**src/rtl/edge_event_pkg.sv**
```systemverilog
// Shared definitions for the edge event counter: channel mode encodings and
// an event popcount helper.
package edge_event_pkg;

  localparam logic [1:0] MODE_OFF  = 2'b00;
  localparam logic [1:0] MODE_RISE = 2'b01;
  localparam logic [1:0] MODE_FALL = 2'b10;
  localparam logic [1:0] MODE_ANY  = 2'b11;

  localparam int unsigned MAX_CH = 32;
  localparam int unsigned POP_W  = 6;

  // Number of set bits in a (zero-extended) channel event vector.
  function automatic logic [POP_W-1:0] popcount(input logic [MAX_CH-1:0] v);
    logic [POP_W-1:0] n;
    n = '0;
    for (int unsigned i = 0; i < MAX_CH; i++) begin
      n = n + POP_W'(v[i]);
    end
    return n;
  endfunction

endpackage

```
**src/rtl/edge_event_chan.sv**
```systemverilog
// One monitored channel: input sample register, mode-selected edge detect,
// event pulse, toggle flag and event counter.
// Macro EDGE_EVENT_COUNTER_SAT_EN: counter saturates instead of wrapping.
module edge_event_chan
  import edge_event_pkg::*;
#(
  parameter int unsigned CNT_W = 8
) (
  input  logic             clk,
  input  logic             rst_n,
  input  logic             in_bit,
  input  logic [1:0]       mode,
  input  logic             primed,
  input  logic             clr,
  output logic             evt_c,
  output logic             evt_pulse,
  output logic             toggle,
  output logic [CNT_W-1:0] count
);

  logic             in_q;
  logic [CNT_W-1:0] count_nxt;

  // Edge detect between the previous sample and the current input.
  always_comb begin
    evt_c = 1'b0;
    case (mode)
      MODE_RISE: evt_c = primed & ~in_q & in_bit;
      MODE_FALL: evt_c = primed & in_q & ~in_bit;
      MODE_ANY:  evt_c = primed & (in_q ^ in_bit);
      default:   evt_c = 1'b0;
    endcase
  end

  // Counter increment, wrapping or saturating at all-ones.
  always_comb begin
`ifdef EDGE_EVENT_COUNTER_SAT_EN
    count_nxt = (count == {CNT_W{1'b1}}) ? count : count + CNT_W'(1);
`else
    count_nxt = count + CNT_W'(1);
`endif
  end

  // Sample input always; clear overrides any event in the same cycle.
  always_ff @(posedge clk or negedge rst_n) begin
    if (!rst_n) begin
      in_q      <= 1'b0;
      evt_pulse <= 1'b0;
      toggle    <= 1'b0;
      count     <= '0;
    end else begin
      in_q <= in_bit;
      if (clr) begin
        evt_pulse <= 1'b0;
        toggle    <= 1'b0;
        count     <= '0;
      end else begin
        evt_pulse <= evt_c;
        if (evt_c) begin
          toggle <= ~toggle;
          count  <= count_nxt;
        end
      end
    end
  end

endmodule

```
**src/rtl/edge_event_counter.sv**
```systemverilog
// Multi-channel edge detector / event counter with a global event total and
// global toggle. Per-channel logic lives in edge_event_chan.
// Macro EDGE_EVENT_COUNTER_SAT_EN: per-channel counters saturate (global
// counter always wraps).
module edge_event_counter
  import edge_event_pkg::*;
#(
  parameter int unsigned NUM_CH = 4,
  parameter int unsigned CNT_W  = 8,
  parameter int unsigned GCNT_W = 10
) (
  input  logic                    Clk,
  input  logic                    ResetN,
  input  logic [NUM_CH-1:0]       In,
  input  logic [2*NUM_CH-1:0]     Mode,
  input  logic                    Clr,
  output logic [NUM_CH-1:0]       EvtPulse,
  output logic [NUM_CH-1:0]       Toggle,
  output logic [NUM_CH*CNT_W-1:0] Count,
  output logic [GCNT_W-1:0]       GlobalCount,
  output logic                    GlobalToggle
);

  logic              primed;
  logic [NUM_CH-1:0] events;
  logic [POP_W-1:0]  ev_cnt;

  genvar c;
  generate
    for (c = 0; c < NUM_CH; c++) begin : g_chan
      edge_event_chan #(
        .CNT_W(CNT_W)
      ) u_chan (
        .clk      (Clk),
        .rst_n    (ResetN),
        .in_bit   (In[c]),
        .mode     (Mode[2*c +: 2]),
        .primed   (primed),
        .clr      (Clr),
        .evt_c    (events[c]),
        .evt_pulse(EvtPulse[c]),
        .toggle   (Toggle[c]),
        .count    (Count[c*CNT_W +: CNT_W])
      );
    end
  endgenerate

  // Number of channel events detected this cycle.
  always_comb begin
    ev_cnt = popcount(MAX_CH'(events));
  end

  // Arm detection one cycle after reset so the reset sample is never an edge.
  always_ff @(posedge Clk or negedge ResetN) begin
    if (!ResetN) begin
      primed <= 1'b0;
    end else begin
      primed <= 1'b1;
    end
  end

  // Global event total and toggle; clear drops that cycle's events.
  always_ff @(posedge Clk or negedge ResetN) begin
    if (!ResetN) begin
      GlobalCount  <= '0;
      GlobalToggle <= 1'b0;
    end else if (Clr) begin
      GlobalCount  <= '0;
      GlobalToggle <= 1'b0;
    end else if (ev_cnt != '0) begin
      GlobalCount  <= GlobalCount + GCNT_W'(ev_cnt);
      GlobalToggle <= ~GlobalToggle;
    end
  end

endmodule

```
**config.mk**
```make
export PLATFORM = asap7
export DESIGN_NAME = edge_event_counter
export DESIGN_NICKNAME = d
export VERILOG_FILES = /design/src/rtl/edge_event_pkg.sv /design/src/rtl/edge_event_chan.sv /design/src/rtl/edge_event_counter.sv
export SDC_FILE = /design/constraint.sdc
export NUM_CORES = 1
export LEC_CHECK = 0
export ABC_AREA = 1
export BUFFER_PORTS_ARGS = -buffer_cell BUFx2_ASAP7_75t_R
export CAP_MARGIN = 15
export CORE_ASPECT_RATIO = 1.25
export CORE_MARGIN = 1.5
export CORE_UTILIZATION = 40
export CORNER = BC
export DETAILED_ROUTE_END_ITERATION = 10
export GPL_ROUTABILITY_DRIVEN = 0
export GPL_TIMING_DRIVEN = 0
export SLEW_MARGIN = 20
export SYNTH_ARGS = -nofsm -noshare
export SYNTH_HDL_FRONTEND = slang
export SYNTH_SLANG_ARGS = --single-unit
```
**constraint.sdc**
```tcl
# times in ps, capacitances in fF
create_clock -name Clk -period 530 [get_ports Clk]
set_input_delay 53 -clock Clk [delete_from_list [all_inputs] [get_ports Clk]]
set_output_delay 53 -clock Clk [all_outputs]
set_load 1 [all_outputs]
```
==> metrics.cfg, run 1 <==
[status]
outcome=finished, final reports clean

[logic_synthesis]
yosysWarnings=1
postSynthCellCount=319
netlist_area_um2=44.1
seq_area_frac_synth=0.481
ys_seq_elements=56
syn_avg_cell_area_um2=0.138
ys_types=24

[timing]
setup_viol=0
grt_setup_unrepaired=false
fin_crit_ps=356
max_freq_mhz=2810
fin_setup_tns_ps=0
hold_slack_ps=8.26
report.final.slew_viol_count=0
final_hold_viol_count=0
fin_skew_ps=2.81
worst_slew_pin_slew_ps=190
fin_crit_sh=0.672
slew_headroom=0.407

[global_route]
grt_pass1_vias=2940
grt_max_degree=57
grtUsageTotal=0.0604
gr-total-overflow=0
grt_pass1_wl_mm=1.40

[detailed_routing]
drt-wirelength-per-cell_um=1.63
ant_nets=0
drt_iter0_drc=69
wl_um=870
drcViolationCount=0
drt-pass1-iter-count=2
viasPerCell=5.69
vias=3035

[clock_network]
cts.sinks=56
clock_latency_ps=44
htreeDepth=2
cts_resized=0
cts.path.max_buffers=2
cts.clk_slew.worst_paths_ps=21
cts_tree=built
hold_buffers=0
numCtsBuffers=5
cts_root_buffer=BUFx4
post-cts-setup-buffers=0

[placed_design]
io_buffers=65
hpwlAfterDp_um=662
place_area_um2=53.8

[cells_and_area]
finalInstanceArea_um2=54.6
drive_gt1_frac=0.286
layout_common_cells=BUFx2 (79), INVx1 (73), TIEHIx1 (57)
antenna_cells=0
final_net_count=464
area_delta_synth_final_pct=23.8
final_common_cell=BUFx2

[floorplan]
initial_core_util=0.407
coreArea_um2=108
fp.dieW_um=12.4
rows=43
io_pins=66
dieArea_um2=183
die_y_um=14.7

[power]
cellInternalPower_uw=155
vdd_ir_drop_max_mv=2.04
swShare=0.345
p_leak_nw=25.7
seqPwrFrac=0.436
power_frac_comb=0.200
power_uw=237
power_density_nw_per_um2=4350
p_sw_uw=82.0
p_clk_frac=0.365

[critical_path]
crit_fanout=6
cp.arrival_ps=389
path_class=register to register
startpoint_type=register
required_ps=563
end_kind=register

[run]
maxCapViolCount=0

[hold_path]
hp-class=primary input to register

==> final timing paths <==
| kind | slack, ps | depth (start not counted) | to | start |
|---|---|---|---|---|
| max in group asynchronous | 450 | 1 | g_chan[1].u_chan.count[4]$_DFFE_PN0P_ | ResetN |
| max | 174 | 13 | GlobalCount[6]$_DFFE_PN0P_ | g_chan[0].u_chan.in_q$_DFF_PN0_ |
| min in group asynchronous | 41 | 1 | g_chan[0].u_chan.evt_pulse$_DFF_PN0_ | ResetN |
| min | 8 | 1 | g_chan[1].u_chan.in_q$_DFF_PN0_ | In[1] |
| min reg2reg | 43 | 1 | GlobalCount[4]$_DFFE_PN0P_ | GlobalCount[4]$_DFFE_PN0P_ |
| max reg2reg | 174 | 13 | GlobalCount[6]$_DFFE_PN0P_ | g_chan[0].u_chan.in_q$_DFF_PN0_ |
==> cells in the mapped netlist <==
master | instances | share of area
OR3x1 | 1 | 0.0020
AO21x1 | 22 | 0.044
AO22x1 | 11 | 0.033
NOR2x1 | 27 | 0.054
OAI21x1 | 6 | 0.016
BUFx2 | 13 | 0.021
NAND3x1 | 4 | 0.015
NAND2x2 | 3 | 0.0099
DFFASRHQNx1 | 56 | 0.48
XOR2x2 | 11 | 0.040
INVx2 | 1 | 0.0013
XNOR2x2 | 1 | 0.0036
NOR3x1 | 2 | 0.0073
AOI21x1 | 11 | 0.029
FAx1 | 2 | 0.0093
NAND2x1 | 16 | 0.032
AND3x1 | 21 | 0.042
OA21x2 | 10 | 0.023
INVx1 | 73 | 0.072
NOR2x2 | 4 | 0.013
AND2x2 | 13 | 0.026
TIEHIx1 | 1 | 0.00099
OR4x1 | 2 | 0.0046
AO32x1 | 8 | 0.021
==> logic make-up after synthesis <==
logic type                 after synthesis  synth area share
xor gates and xnor gates                12            0.0436
AOI/OAI and AO/OA                       68             0.166
and+or+nand+nor                         93             0.204
other                                    1          0.000991
DFF                                     56             0.481
buffers and inverters                   87            0.0952
adders and majority gates                2           0.00925
==> routing by layer <==
| layer | wire length (um) | vias up | GRT usage |
|---|---|---|---|
| M7 | 0 | - | 0 |
| M6 | 0 | 0 | 0 |
| M5 | 48 | 0 | 0.0234 |
| M4 | 64 | 45 | 0.0243 |
| M3 | 439 | 123 | 0.126 |
| M2 | 318 | 1678 | 0.121 |
| M1 | - | 1189 | - |
==> state kept, by name, summed over array words and instances (netlist names) <==
register                 flops
g_chan.u_chan.evt_pulse      4
GlobalToggle                 1
g_chan.u_chan.count         32
g_chan.u_chan.in_q           4
GlobalCount                 10
primed                       1
g_chan.u_chan.toggle         4
==> through the flow <==
| stage | instances | setup slack (ps) | util |
|---|---|---|---|
| after floorplan | 375 | 190 | - |
| after global routing | 533 | 160 | 0.504 |
| after detailed placement | 526 | 154 | 0.496 |
| final | 533 | 174 | 0.504 |
| after global placement | 526 | 155 | 0.496 |
| after CTS | 533 | 173 | 0.504 |
==> critical path: stages, from the launching register on <==
cell	delay (ps)
DFFASRHQNx1	50
NOR2x1	13
NAND2x1	11
AO21x1	14
BUFx2	21
FAx1	77
INVx1	28
AOI21x1	15
OAI21x1	28
AOI21x1	15
AOI21x1	18
NOR2x1	20
AO21x1	24
NOR2x2	8
==> layout make-up <==
class,instances,area (um2)
plain buffers,13,0.948
clock buffers,7,0.816
fillers,615,53.8
inverters,74,3.25
multi-input cells,175,18.6
flip-flops and latches,56,21.2
well taps,86,2.51
tie cells,57,2.49
repair buffers,65,4.74
==> power groups by stage <==
| stage | combinational [mW] | clock, mW | sequential, mW |
|---|---|---|---|
| 5_1_grt | 0.0505 | 0.0942 | 0.104 |
| 6_report | 0.0474 | 0.0866 | 0.103 |
| 2_1_floorplan | 0.0338 | 0 | 0.106 |
| 3_5_place_dp | 0.0477 | 0 | 0.107 |
| 4_1_cts | 0.0479 | 0.0892 | 0.103 |
| 3_3_place_gp | 0.0475 | 0 | 0.107 |
Power figures use the tool's default switching activity.
==> run 2: changes to the inputs <==
Settings changed: ABC_AREA 1 to 0.
Clock period 530 ps to 305 ps, I/O delays scaled along.
==> run 2 against run 1 <==
  * The flow now finishes with violations (negative setup slack)
  * Area after synthesis shrank 1.5%
  * Count of clock-buffer cells in the layout is the same
  * Register-to-register slack lost 180 ps
  * Setup slack lost 180 ps
  * Flip-flop and latch count is the same
  * Critical path depth shrank 1
  * Largest cell class unchanged
  * Largest power group unchanged
==> metrics.cfg, run 2 <==
[critical_path]
path_class=register to register
cp.arrival_ps=340
required_ps=336
path_buf_inv=2
startpoint_type=register
cp_top_family=simple AND/OR/NAND/NOR gates
critical_path.max_stage_delay_ps=47
crit_chain=AND3x1 > AOI21x1 > OR2x6 > FAx1 > BUFx3 > INVx3 > XNOR2x2 > OR2x2 > FAx1 > XNOR2x2 > AND3x1 > OA21x2
crit_fanout=4
end_kind=register
slowest_stage=DFFASRHQNx1

[cells_and_area]
top_regs=g_chan.u_chan.count x32, GlobalCount x10
drive_gt1_frac=0.383
final_common_cell=BUFx2
antenna_cells=0
multi_input_area_um2=18.4
fill_cells=596
fin_util=0.530
largest_register_ffs=32
layout_common_cells=BUFx2 (89), TIEHIx1 (57), DFFASRHQNx1 (56)
final_net_count=469
regMostFlops=g_chan.u_chan.count
seq_area_um2=21.2
area_delta_synth_final_pct=28.4

[global_route]
grtUsageTotal=0.0594
grt_pass1_wl_mm=1.38
gr-total-overflow=0
grt_max_degree=57
grt_pass1_vias=2923

[logic_synthesis]
seq_area_frac_synth=0.488
synth_top_area_frac=0.488
yosysWarnings=1
synthArstFlopShare=1.00
synth_top_cells_by_area=DFFASRHQNx1 (49%), AND3x1 (6.0%), XNOR2x2 (5.9%)
synth.most_common_cell=DFFASRHQNx1
ys_seq_elements=56
ys_types=31
synth_commonest_cells=DFFASRHQNx1 (56), INVx1 (55), AND3x1 (30)
synth_flop_cell=DFFASRHQNx1
netlist_area_um2=43.5
postSynthCellCount=305
yosysTopAreaCell=DFFASRHQNx1
syn_avg_cell_area_um2=0.143

[clock_network]
numCtsBuffers=5
cts.sinks=56
cts.path.max_buffers=2
cts.clk_slew.worst_paths_ps=24
clock_latency_ps=45
cts_tree=built
cts_root_buffer=BUFx4
htreeDepth=2

[detailed_routing]
wl_um=866
wl_m3_um=450
viasPerCell=5.64
drt-pass1-iter-count=2
vias=3025
drt-wirelength-per-cell_um=1.62
wl_m4_um=67
ant_nets=0
drt_iter0_drc=57
drcViolationCount=0
m2_length_um=314

[floorplan]
coreArea_um2=105
initial_core_util=0.413
io_pins=66
rows=42
dieArea_um2=181
fp.dieW_um=12.3
die_y_um=14.7

[run]
maxCapViolCount=0

[timing]
worst_slew_pin_slew_ps=184
hold_slack_ps=8.18
fin_ws_ps=-3.55
fin_crit_sh=1.01
fin_setup_tns_ps=-3.55
slew_headroom=0.425
final_hold_viol_count=0
grt_setup_unrepaired=true
fin_crit_ps=309
fin_skew_ps=4.04
setup_viol=1
max_freq_mhz=3240
report.final.slew_viol_count=0

[status]
violations=negative setup slack
outcome=finished, violations left

[power]
p_leak_nw=28.4
vdd_ir_drop_max_mv=3.01
power_density_nw_per_um2=7580

[placed_design]
io_buffers=64
hpwlAfterDp_um=648

[hold_path]
hp-class=primary input to register

[run 2: final timing paths]
| check | slack, ps | start | depth (start not counted) | to |
|---|---|---|---|---|
| min in group asynchronous | 20 | ResetN | 1 | g_chan[3].u_chan.count[5]$_DFFE_PN0P_ |
| worst min-delay path | 8 | In[3] | 3 | g_chan[3].u_chan.in_q$_DFF_PN0_ |
| worst max-delay path | -4 | g_chan[3].u_chan.in_q$_DFF_PN0_ | 12 | GlobalCount[2]$_DFFE_PN0P_ |
| worst min register to register | 50 | g_chan[2].u_chan.count[1]$_DFFE_PN0P_ | 2 | g_chan[2].u_chan.count[2]$_DFFE_PN0P_ |
| max in group asynchronous | 249 | ResetN | 1 | GlobalToggle$_DFFE_PN0P_ |
| worst max register to register | -4 | g_chan[3].u_chan.in_q$_DFF_PN0_ | 12 | GlobalCount[2]$_DFFE_PN0P_ |
[run 2: worst reg2reg max path: cells and delay by family, from the launching register on]
kind	cells	stage delay [ps]
AO/OA/AOI/OAI	2	26
XOR/XNOR	2	53
buffers and inverters	2	27
flip-flops	1	47
AND/OR/NAND/NOR	4	81
adder cells (fa/ha/maj)	2	59
[run 2: report_power, final]
group | switching (mW) | internal, mW
clock | 0.0846 | 0.0660
combinational | 0.0490 | 0.0462
sequential | 0.00659 | 0.170
total | 0.140 | 0.283
[run 2: cell type report]
| class | count | area share |
|---|---|---|
| plain buffers | 18 | 0.0253 |
| clock buffers | 7 | 0.0146 |
| inverters | 55 | 0.0436 |
| multi-input cells | 172 | 0.330 |
| flip-flops and latches | 56 | 0.380 |
| well taps | 84 | 0.0439 |
| tie cells | 57 | 0.0447 |
| repair buffers | 87 | 0.118 |
[run 2: through the flow]
step / worst slack (ps) / cell area [um2] / power (mW) / cells
finish: -3.55 / 55.8 / 0.423 / 536
global route: -10.2 / 55.8 / 0.441 / 536
CTS: -2.47 / 55.5 / 0.426 / 533
detailed placement: -38.2 / 53.4 / 0.270 / 509
global placement: -36.3 / 53.4 / 0.269 / 509
floorplan: -21.3 / 46.2 / 0.246 / 361
[run 2: timing repair]
| item | CTS | global route |
|---|---|---|
| endpoints found under the setup margin | 9 | 7 |
| resized for setup | 1 | 1 |
| hold buffers | 9 | 0 |
| setup buffers | 11 | 3 |
| endpoints found under the hold margin | 5 | 0 |
| pin swaps | 10 | 8 |
[run 2: cell families after synthesis]
| group | synth area share |
|---|---|
| AND/OR/NAND/NOR | 0.242 |
| buffers and inverters | 0.0909 |
| flip-flops | 0.488 |
| AO/OA/AOI/OAI | 0.0929 |
| XOR/XNOR | 0.0751 |
| adder cells (fa/ha/maj) | 0.00939 |
| other | 0.00101 |
[run 2: routing by layer]
layer | vias up | part of all wire | track usage
M7 | - | 0 | 0
M6 | 0 | 0 | 0
M5 | 0 | 0.039 | 0.0192
M4 | 40 | 0.077 | 0.0239
M3 | 126 | 0.52 | 0.130
M2 | 1676 | 0.36 | 0.115
M1 | 1183 | - | -
